**src/rtl/mem_arbiter.sv**
```systemverilog
`default_nettype none
// ============================================================================
// Module   : mem_arbiter
// Brief    : Round-robin fetch/load arbiter for one pipelined memory read port,
//            with a fixed-latency tag pipeline that routes data back to its owner.
// Revision : 1.0 - initial release
// ============================================================================
module mem_arbiter #(
  parameter int LATENCY = 2,
  parameter int AW      = 16,
  parameter int DW      = 16
) (
  input  logic          clk,
  input  logic          rst_n,
  input  logic          i_req,
  input  logic [AW-1:0] i_addr,
  output logic          i_gnt,
  input  logic          i_flush,
  output logic          i_ready,
  output logic [AW-1:0] i_raddr_out,
  output logic [DW-1:0] i_data_out,
  input  logic          d_req,
  input  logic [AW-1:0] d_addr,
  output logic          d_gnt,
  output logic          d_ready,
  output logic [AW-1:0] d_raddr_out,
  output logic [DW-1:0] d_data_out,
  output logic          mem_re,
  output logic [AW-1:0] mem_raddr,
  input  logic          mem_rvalid,
  input  logic [DW-1:0] mem_rdata,
  output logic          proto_err
);

  localparam logic SIDE_I = 1'b0;
  localparam logic SIDE_D = 1'b1;

  logic                r_last_gnt;
  logic [LATENCY:0]    r_tag_v;
  logic [LATENCY:0]    r_tag_side;
  logic [AW-1:0]       r_tag_addr [LATENCY+1];

  logic                w_xfer;
  logic                w_xfer_side;
  logic [AW-1:0]       w_xfer_addr;
  logic                w_ret_v;

  assign i_gnt = rst_n & i_req & ~i_flush & (~d_req | (r_last_gnt == SIDE_D));
  assign d_gnt = rst_n & d_req & (~i_req | i_flush | (r_last_gnt == SIDE_I));

  assign w_xfer      = i_gnt | d_gnt;
  assign w_xfer_side = d_gnt ? SIDE_D : SIDE_I;
  assign w_xfer_addr = d_gnt ? d_addr : i_addr;

  // A fetch tag retiring on the same edge as a flush counts as already squashed.
  assign w_ret_v = r_tag_v[LATENCY] & ~(i_flush & (r_tag_side[LATENCY] == SIDE_I));

  always_ff @(posedge clk) begin
    if (!rst_n) begin
      r_last_gnt  <= SIDE_D;
      r_tag_v     <= '0;
      r_tag_side  <= '0;
      mem_re      <= 1'b0;
      mem_raddr   <= '0;
      i_ready     <= 1'b0;
      i_raddr_out <= '0;
      i_data_out  <= '0;
      d_ready     <= 1'b0;
      d_raddr_out <= '0;
      d_data_out  <= '0;
      proto_err   <= 1'b0;
    end else begin
      mem_re <= w_xfer;
      if (w_xfer) begin
        mem_raddr  <= w_xfer_addr;
        r_last_gnt <= w_xfer_side;
      end

      r_tag_v[0]    <= w_xfer;
      r_tag_side[0] <= w_xfer_side;
      r_tag_addr[0] <= w_xfer_addr;
      for (int k = 1; k <= LATENCY; k++) begin
        r_tag_v[k]    <= r_tag_v[k-1] & ~(i_flush & (r_tag_side[k-1] == SIDE_I));
        r_tag_side[k] <= r_tag_side[k-1];
        r_tag_addr[k] <= r_tag_addr[k-1];
      end

      i_ready <= 1'b0;
      d_ready <= 1'b0;
      if (w_ret_v && mem_rvalid) begin
        if (r_tag_side[LATENCY] == SIDE_D) begin
          d_ready     <= 1'b1;
          d_raddr_out <= r_tag_addr[LATENCY];
          d_data_out  <= mem_rdata;
        end else begin
          i_ready     <= 1'b1;
          i_raddr_out <= r_tag_addr[LATENCY];
          i_data_out  <= mem_rdata;
        end
      end

      // Stray data or a missing return both break the fixed-latency contract.
      if (mem_rvalid != w_ret_v) begin
        proto_err <= 1'b1;
      end
    end
  end

endmodule
`default_nettype wire

```
**config.mk**
```make
export PLATFORM = ihp-sg13g2
export DESIGN_NAME = mem_arbiter
export DESIGN_NICKNAME = d
export VERILOG_FILES = /design/src/rtl/mem_arbiter.sv
export SDC_FILE = /design/constraint.sdc
export NUM_CORES = 1
export LEC_CHECK = 0
export ABC_AREA = 1
export BUFFER_PORTS_ARGS = -buffer_cell sg13g2_buf_2
export CAP_MARGIN = 20
export CELL_PAD_IN_SITES_DETAIL_PLACEMENT = 1
export CELL_PAD_IN_SITES_GLOBAL_PLACEMENT = 2
export CORE_MARGIN = 20
export CORE_UTILIZATION = 30
export CTS_CLUSTER_DIAMETER = 80
export CTS_CLUSTER_SIZE = 6
export DETAILED_ROUTE_END_ITERATION = 12
export GPL_ROUTABILITY_DRIVEN = 0
export GPL_TIMING_DRIVEN = 0
export PLACE_DENSITY = 0.75
export SYNTH_ARGS = -nofsm -noshare
export SYNTH_HDL_FRONTEND = slang
export SYNTH_SLANG_ARGS = --single-unit
```
**constraint.sdc**
```tcl
create_clock -name clk -period 2.69 [get_ports clk]
set_input_delay 0 -clock clk [delete_from_list [all_inputs] [get_ports clk]]
set_output_delay 0 -clock clk [all_outputs]
set_load 0.01 [all_outputs]
```
Yosys cells after proc, flatten, opt, wreduce, memory -nomap -nowiden
Memories as Yosys holds them, arrays and structs flattened.
Index checks and enable logic that the tools add are counted.
{"block": "word_totals", "register_bits": 91, "mem_bits_rw": 48, "input_bits": 54, "out_inout_bits": 86, "elab_cells": 48, "mem_count": 1}
{"name": "r_tag_addr", "depth": 3, "word_bits": 16, "read_ports": 3, "rd_ports_with_merged_regs": 0, "wr": 3, "line_no": "41", "source": "logic [AW-1:0] r_tag_addr [LATENCY+1];"}
{"block": "op_classes", "n_eq_ne": 1, "n_mux": 5, "bitwise": 25, "reduce_logical": 4}
{"op": "2-to-1 mux 16 bit", "n": 1}
{"op": "bitwise AND 1 bit", "n": 11}
{"op": "inverter 1 bit", "n": 10}
{"op": "AND reduction 2 bit", "n": 3}
{"op": "2-to-1 mux 1 bit", "n": 4}
{"op": "OR 1 bit", "n": 4}
{"op": "logical AND 1 bit", "n": 1}
{"op": "inequality test 1 bit", "n": 1}

Depth between registers and ports, before layout
Gate-level depths: netlist of run 1.
{"block": "logic_depth", "word_depth": 6, "depth_mapped": 10, "ltp_nobuf": 7}

Worst setup path before layout of run 1
OpenSTA, ideal clock, no wires.
{"block": "synth_path", "path_kind": "register -> register", "from": "register r_last_gnt", "to": "register mem_raddr[6]", "setup_time_ns": 0.118, "t_arrival_ns": 0.815, "required_ns": 2.572, "slack_ns": 1.756, "path_stages_with_launch": 10, "synth_period_minus_slack_ns": 0.934, "cell_sequence": "dfrbpq_1 -> nand3_1 -> buf_4 -> nand2_2 -> buf_8 -> inv_4 -> nor2_2 -> buf_8 -> nor2_2 -> nor2_2"}
{"block": "synth_between", "elab_chain_len": 4, "elab_cells_between_ends": 7, "cone_classes": "1 x mux; 6 x bitwise"}
{"element": "start: declaration", "line_no": "38", "source": "logic r_last_gnt;"}
{"element": "start signal: assignment", "line_no": "76", "source": "r_last_gnt <= w_xfer_side;"}
{"element": "inverter 1 bit *", "line_no": "49", "source": "assign d_gnt = rst_n & d_req & (~i_req | i_flush | (r_last_gnt == SIDE_I));"}
{"element": "OR 1 bit *", "line_no": "49"}
{"element": "bitwise AND 1 bit *", "line_no": "49"}
{"element": "named net d_gnt", "line_no": "24", "source": "output logic d_gnt,"}
{"element": "2-to-1 mux 16 bit or OR 1 bit (tied branches)", "line_no": "53, 51"}
{"element": "end signal: assignment", "line_no": "75", "source": "mem_raddr <= w_xfer_addr;"}
{"element": "end: declaration", "line_no": "29", "source": "output logic [AW-1:0] mem_raddr,"}
The timed path passes the listed nets; every way through them passes the cells marked *.
A chain may end at the register's enable or synchronous reset.

==> impl_metrics.yaml, run 1 <==
setup_path:
  start_kind: "input pin"
  cp_data_required_time_ps: 2940
  worst_r2r_path_depth: 11
  critPathArrivalTime_ps: 1980
  critPathCaptureType: "register"
  crit_type: "input pin to register"
  timing.critical_path.fanout_max: 8
timing:
  final.min_clock_period_ps: 1730
  setup_tns_ps: 0
  final.period_utilization: 0.645
  setup_viol: 0
  final_hold_viol_count: 0
  relSlewSlack: 0.892
  drv_fanout: 1
  tightestPinTransition_ps: 272
  clock-skew-final_ps: 9.75
  max_clock_freq_mhz: 577
  whs_ps: 85.9
  drv_slew: 0
  rsz0062_at_grt: "false"
power:
  leakagePower_nw: 1330
  ir_drop_mv: 17.9
  p_per_area_nw_per_um2: 354
clocking:
  cts_resized: 0
  cts_tree: "done"
  cts_hold_buf: 53
  postCtsSetupRepairBufs: 0
  clk_pin_slew_worst_paths_ps: 30
  cts_made_buffers: 49
  cts_max_path_buffers: 3
  cts.sinks: 138
  clkLatencyLatePin_ps: 370
  cts-root-buf: "buf_8"
  htree_levels: 5
synth:
  avgSynthCellArea_um2: 15.7
  ys_ff_latch: 138
  ys_warn_count: 2
  synth_area_um2: 11500
  syn_inst: 730
  synth-seq-area-share: 0.589
  synth_cell_types: 20
cells_and_area:
  stdcell_area_um2: 16400
  final_cell_count_no_fill: 1158
  utilization: 0.437
  finish.net_count: 1204
  final_cell_mix: "179 x nand2_1, 163 x nor2_1, 148 x buf_2"
  nFillCells: 2675
  diodes: 0
  area_growth_pct: 43.3
  final_common_cell: "nand2_1"
  layout-drive-gt1-share: 0.201
floorplanning:
  core-area_um2: 37700
  dieArea_um2: 55500
  die_w_um: 236
  start_util: 0.305
  die_h_um: 236
  io-pin-count: 140
  tap_cells: 0
  num_rows: 51
drt:
  drtIter0Drc: 119
  vias_per_cell: 4.74
  first_pass_iters: 4
  vias: 5486
  ant_nets: 0
  drc_errors: 0
  routed_wl_mm: 28.4
  routedWlPerCell_um: 24.5
grt:
  overflow: 0
  grt_pass1_vias: 6078
  grt_use_total: 0.0691
  grt_pass1_wl_mm: 43.0
  grt_max_degree: 17
  grt_antenna_before_repair: 0
run_status:
  violations: "fanout limit"
  status: "complete, but fails checks"
job:
  drv_cap: 0
min_path:
  holdPathStages: 8
  min_path_type: "input pin to register"
placed_design:
  place_inst: 1046
  port_buffers: 138
  post-dp-hpwl_mm: 22.3
  placed_area_um2: 14000
## per-stage QoR
stage	power, mW	setup WS [ps]
global route	6.02	768
detailed placement	3.26	1230
floorplan	3.12	1760
global placement	3.24	1590
finish	5.81	956
CTS	5.86	918
## layer usage
metal,GRT usage,routed length [µm],part of all wire,up-vias
Metal2,0.170,15400,0.54,2412
Metal5,0,0,0,-
Metal1,-,-,-,3057
Metal4,0,60,0.0021,0
Metal3,0.112,12900,0.45,17
## critical path: stages
cell	delay, ps
dlygate4sd3_1	370
buf_8	90
buf_1	210
nand2_1	110
inv_2	120
nand2_2	80
buf_8	90
buf_4	80
buf_1	150
nand2_1	60
nand2_1	100
dlygate4sd3_1	420
nand2_1	40
nand2_1	40
## logic make-up (layout without fill, tap and decap cells)
kind of cell | after synthesis | count (layout) | share of synthesized area
buffers and inverters | 91 | 382 | 0.0637
AOI/OAI and AO/OA | 34 | 34 | 0.0269
other | 1 | 138 | 0.000633
muxes | 2 | 2 | 0.00316
DFF | 138 | 138 | 0.589
and+or+nand+nor | 463 | 463 | 0.315
xor gates and xnor gates | 1 | 1 | 0.00127
## synthesized netlist by cell type
library cell	n	area, µm²
mux2_1	2	36.3
nand2_2	1	10.9
nor2_1	163	1180
o21ai_1	17	154
buf_1	23	167
inv_2	1	7.26
tiehi	1	7.26
buf_4	10	145
inv_1	42	229
dfrbpq_1	138	6760
nand2_1	179	1300
a21oi_1	17	154
xnor2_1	1	14.5
nor3_1	1	9.07
buf_2	10	90.7
nor2_2	19	207
inv_4	2	21.8
buf_8	3	70.8
nand2b_1	64	581
nand3_1	36	327
## flip-flops by register name, summed over array words and instances (netlist names)
| name | flops |
|---|---|
| proto_err | 1 |
| r_tag_v | 3 |
| d_data_out | 16 |
| i_data_out | 16 |
| d_ready | 1 |
| r_tag_addr | 48 |
| i_raddr_out | 16 |
| r_tag_side | 3 |
| r_last_gnt | 1 |
| i_ready | 1 |
| d_raddr_out | 16 |
| mem_raddr | 16 |
## worst paths after layout
check                                     to  slack (ps)                     start
setup / recovery  r_tag_addr[0][5]$_DFFE_PP_         960                     rst_n
hold / removal     mem_raddr[2]$_SDFFE_PN0P_          90                     i_req
setup reg to reg   mem_raddr[4]$_SDFFE_PN0P_        1060   r_last_gnt$_SDFFE_PN1P_
hold reg to reg     r_tag_side[2]$_SDFF_PN0_         270  r_tag_side[1]$_SDFF_PN0_
## power by group
part / switching (mW) / internal (mW)
logic: 0.180 / 0.155
clock network: 0.752 / 1.77
registers: 0.0413 / 2.91
total: 0.974 / 4.84
## cell type report
class / instances / area (µm²) / area share
Inverter: 45 / 258 / 0.0157
Buffer: 46 / 474 / 0.0288
Clock inverter: 10 / 54.4 / 0.00331
Clock buffer: 49 / 1500 / 0.0915
Tie cell: 138 / 1000 / 0.0609
Multi-Input combinational cell: 500 / 3980 / 0.242
Sequential cell: 138 / 6760 / 0.411
Timing Repair Buffer: 232 / 2410 / 0.147
Note: power is estimated with default switching activity, not from simulation.
==> run 2: changes to the inputs <==
Settings changed: ABC_AREA 1 to 0, PLACE_DENSITY 0.75 to 0.74.
Clock period 2.69 ns to 1.4 ns, I/O delays scaled along.
==> impl_metrics.yaml, run 2 <==
drt:
  drtIter0Drc: 261
  drc_errors: 0
  first_pass_iters: 4
  routedWlPerCell_um: 28.5
  metal2_length_mm: 16.2
  metal3_length_mm: 14.1
  vias_per_cell: 5.39
  wl_metal4_um: 381
  ant_nets: 0
  vias: 5790
  routed_wl_mm: 30.6
clocking:
  htree_levels: 5
  cts_tree: "done"
  cts_made_buffers: 49
  cts-root-buf: "buf_8"
  cts.sinks: 138
  clkLatencyLatePin_ps: 370
  clk_pin_slew_worst_paths_ps: 30
  cts_max_path_buffers: 3
power:
  power_frac_seq: 0.507
  leakagePower_nw: 1350
  power_switching_mw: 1.93
  p_per_area_nw_per_um2: 676
  p_sw_frac: 0.170
  combPwrFrac: 0.065
  p_int_mw: 9.47
  power_frac_clock: 0.427
  power_mw: 11.4
  ir_drop_mv: 17.2
timing:
  tightestPinTransition_ps: 284
  relSlewSlack: 0.887
  setup_tns_ps: 0
  setup_ws_ps: 104
  clock-skew-final_ps: 8.92
  final.period_utilization: 0.926
  setup_viol: 0
  max_clock_freq_mhz: 771
  rsz0062_at_grt: "false"
  final.min_clock_period_ps: 1300
  drv_fanout: 1
  drv_slew: 0
  final_hold_viol_count: 0
cells_and_area:
  utilization: 0.445
  nFillCells: 2557
  final_cell_mix: "164 x buf_2, 138 x dfrbpq_1, 138 x tiehi"
  largest-register: "r_tag_addr"
  finish.net_count: 1120
  final_common_cell: "buf_2"
  area_growth_pct: 44.6
  largest_register_ffs: 48
  diodes: 0
  final_cell_count_no_fill: 1074
  layout-drive-gt1-share: 0.223
setup_path:
  rr_startpoint: "r_last_gnt$_SDFFE_PN1P_"
  critPathArrivalTime_ps: 1550
  path_buf_inv: 6
  critical_path.endpoint: "mem_raddr[6]$_SDFFE_PN0P_"
  cp.depth: 9
  critPathCaptureType: "register"
  start_kind: "input pin"
  crit_type: "input pin to register"
  crit_family: "buffers and inverters"
  worstPathCellList: "dlygate4sd3_1 -> buf_8 -> nor2b_1 -> buf_4 -> buf_8 -> buf_1 -> nor3_1 -> nor4_1 -> dlygate4sd3_1"
  timing.critical_path.fanout_max: 8
  r2r_slack_ps: 120
  slowest_stage: "dlygate4sd3_1"
  crit_start: "i_flush"
  r2r_end: "mem_raddr[5]$_SDFFE_PN0P_"
  slowest_delay_ps: 400
  cp_data_required_time_ps: 1650
  worst_r2r_path_depth: 6
grt:
  grt_pass1_vias: 6433
  grt_antenna_before_repair: 0
  overflow: 0
  grt_use_total: 0.0726
  grt_max_degree: 17
  grt_pass1_wl_mm: 45.9
synth:
  synth.top_cell.area_share: 0.579
  yosys.area.top_type: "dfrbpq_1"
  synth_top_flop_cell: "dfrbpq_1"
  synth_area_um2: 11700
  ys_ff_latch: 138
  synthTopCellsByCount: "138 x dfrbpq_1, 67 x a21oi_1, 66 x o21ai_1, 65 x nand3_1, 48 x nor3_1"
  ys_warn_count: 2
  avgSynthCellArea_um2: 18.7
  synth_cell_types: 27
  synth_most_common_cell: "dfrbpq_1"
  syn_inst: 624
  ys_top_cells_by_area: "dfrbpq_1 58%, a21oi_1 5.2%, mux2_1 5.1%"
  synth-seq-area-share: 0.579
floorplanning:
  tap_cells: 0
  core-area_um2: 37900
  start_util: 0.308
  num_rows: 51
  dieArea_um2: 56300
  die_w_um: 237
  io-pin-count: 140
  die_h_um: 237
placed_design:
  pre_cts_slack_ps: 62.9
  place_inst: 955
  post-dp-hpwl_mm: 23.9
  port_buffers: 136
run_status:
  status: "complete, but fails checks"
  violations: "fanout limit"
min_path:
  min_path_type: "input pin to register"
job:
  drv_cap: 0
## run 2: worst min path at each step
stage	from	endpoint	slack, ps	depth (start not counted)
finish	rst_n	r_tag_addr[0][1]$_DFFE_PP_	20	5
detailed placement	i_flush	r_tag_v[1]$_SDFF_PN0_	170	2
global placement	i_flush	r_tag_v[1]$_SDFF_PN0_	170	2
CTS	rst_n	r_tag_addr[0][1]$_DFFE_PP_	0.7	5
floorplan	mem_rdata[0]	d_data_out[0]$_SDFFE_PN0P_	110	2
global route	rst_n	r_tag_addr[0][1]$_DFFE_PP_	30	5
## run 2: cell type report
type	count	area [µm²]	area share
repair buffers	254	2650	0.157
multi-input cells	396	4020	0.238
clock buffers	49	1500	0.0891
plain buffers	66	760	0.0450
flip-flops and latches	138	6760	0.401
clock inverters	10	54.4	0.00323
inverters	23	129	0.00763
tie cells	138	1000	0.0593
## run 2: per-layer routing
layer	up-vias	global-route usage	share of wire
Metal4	0	0.000857	0.012
Metal5	-	0	0
Metal1	3100	-	-
Metal2	2633	0.175	0.53
Metal3	57	0.120	0.46
## run 2: kinds of logic after synthesis
family / count (synthesis) / synth area share
muxes: 33 / 0.0513
other: 1 / 0.000622
DFF: 138 / 0.579
and+or+nand+nor: 197 / 0.156
buffers and inverters: 89 / 0.0762
AOI/OAI and AO/OA: 166 / 0.137
## run 2: power by group through the flow
stage	Combinational (mW)	Sequential, mW	Clock (mW)
finish	0.745	5.78	4.88
detailed placement	0.625	5.83	0
global placement	0.585	5.83	0
CTS	0.738	5.79	4.95
floorplan	0.384	5.79	0
global route	0.822	5.81	5.16
## run 2: repair_timing
item	4_1_cts	5_1_grt
setup buffers	0	0
endpoints found under the setup margin	1	8
hold buffers	60	0
resized for setup	2	4
endpoints found under the hold margin	76	0
## run 2: metrics by stage
| step | hold WS, ps | area (µm²) |
|---|---|---|
| 2_1_floorplan | 109 | 12700 |
| 3_3_place_gp | 173 | 13900 |
| 3_5_place_dp | 172 | 14300 |
| 4_1_cts | 0.688 | 16900 |
| 5_1_grt | 31.8 | 16900 |
| 6_report | 15.1 | 16900 |
## run 2: worst min-delay path: stages
cell     delay (ps)
buf_8            60
buf_1            90
and3_1           80
a22oi_1          60
o21ai_1          50
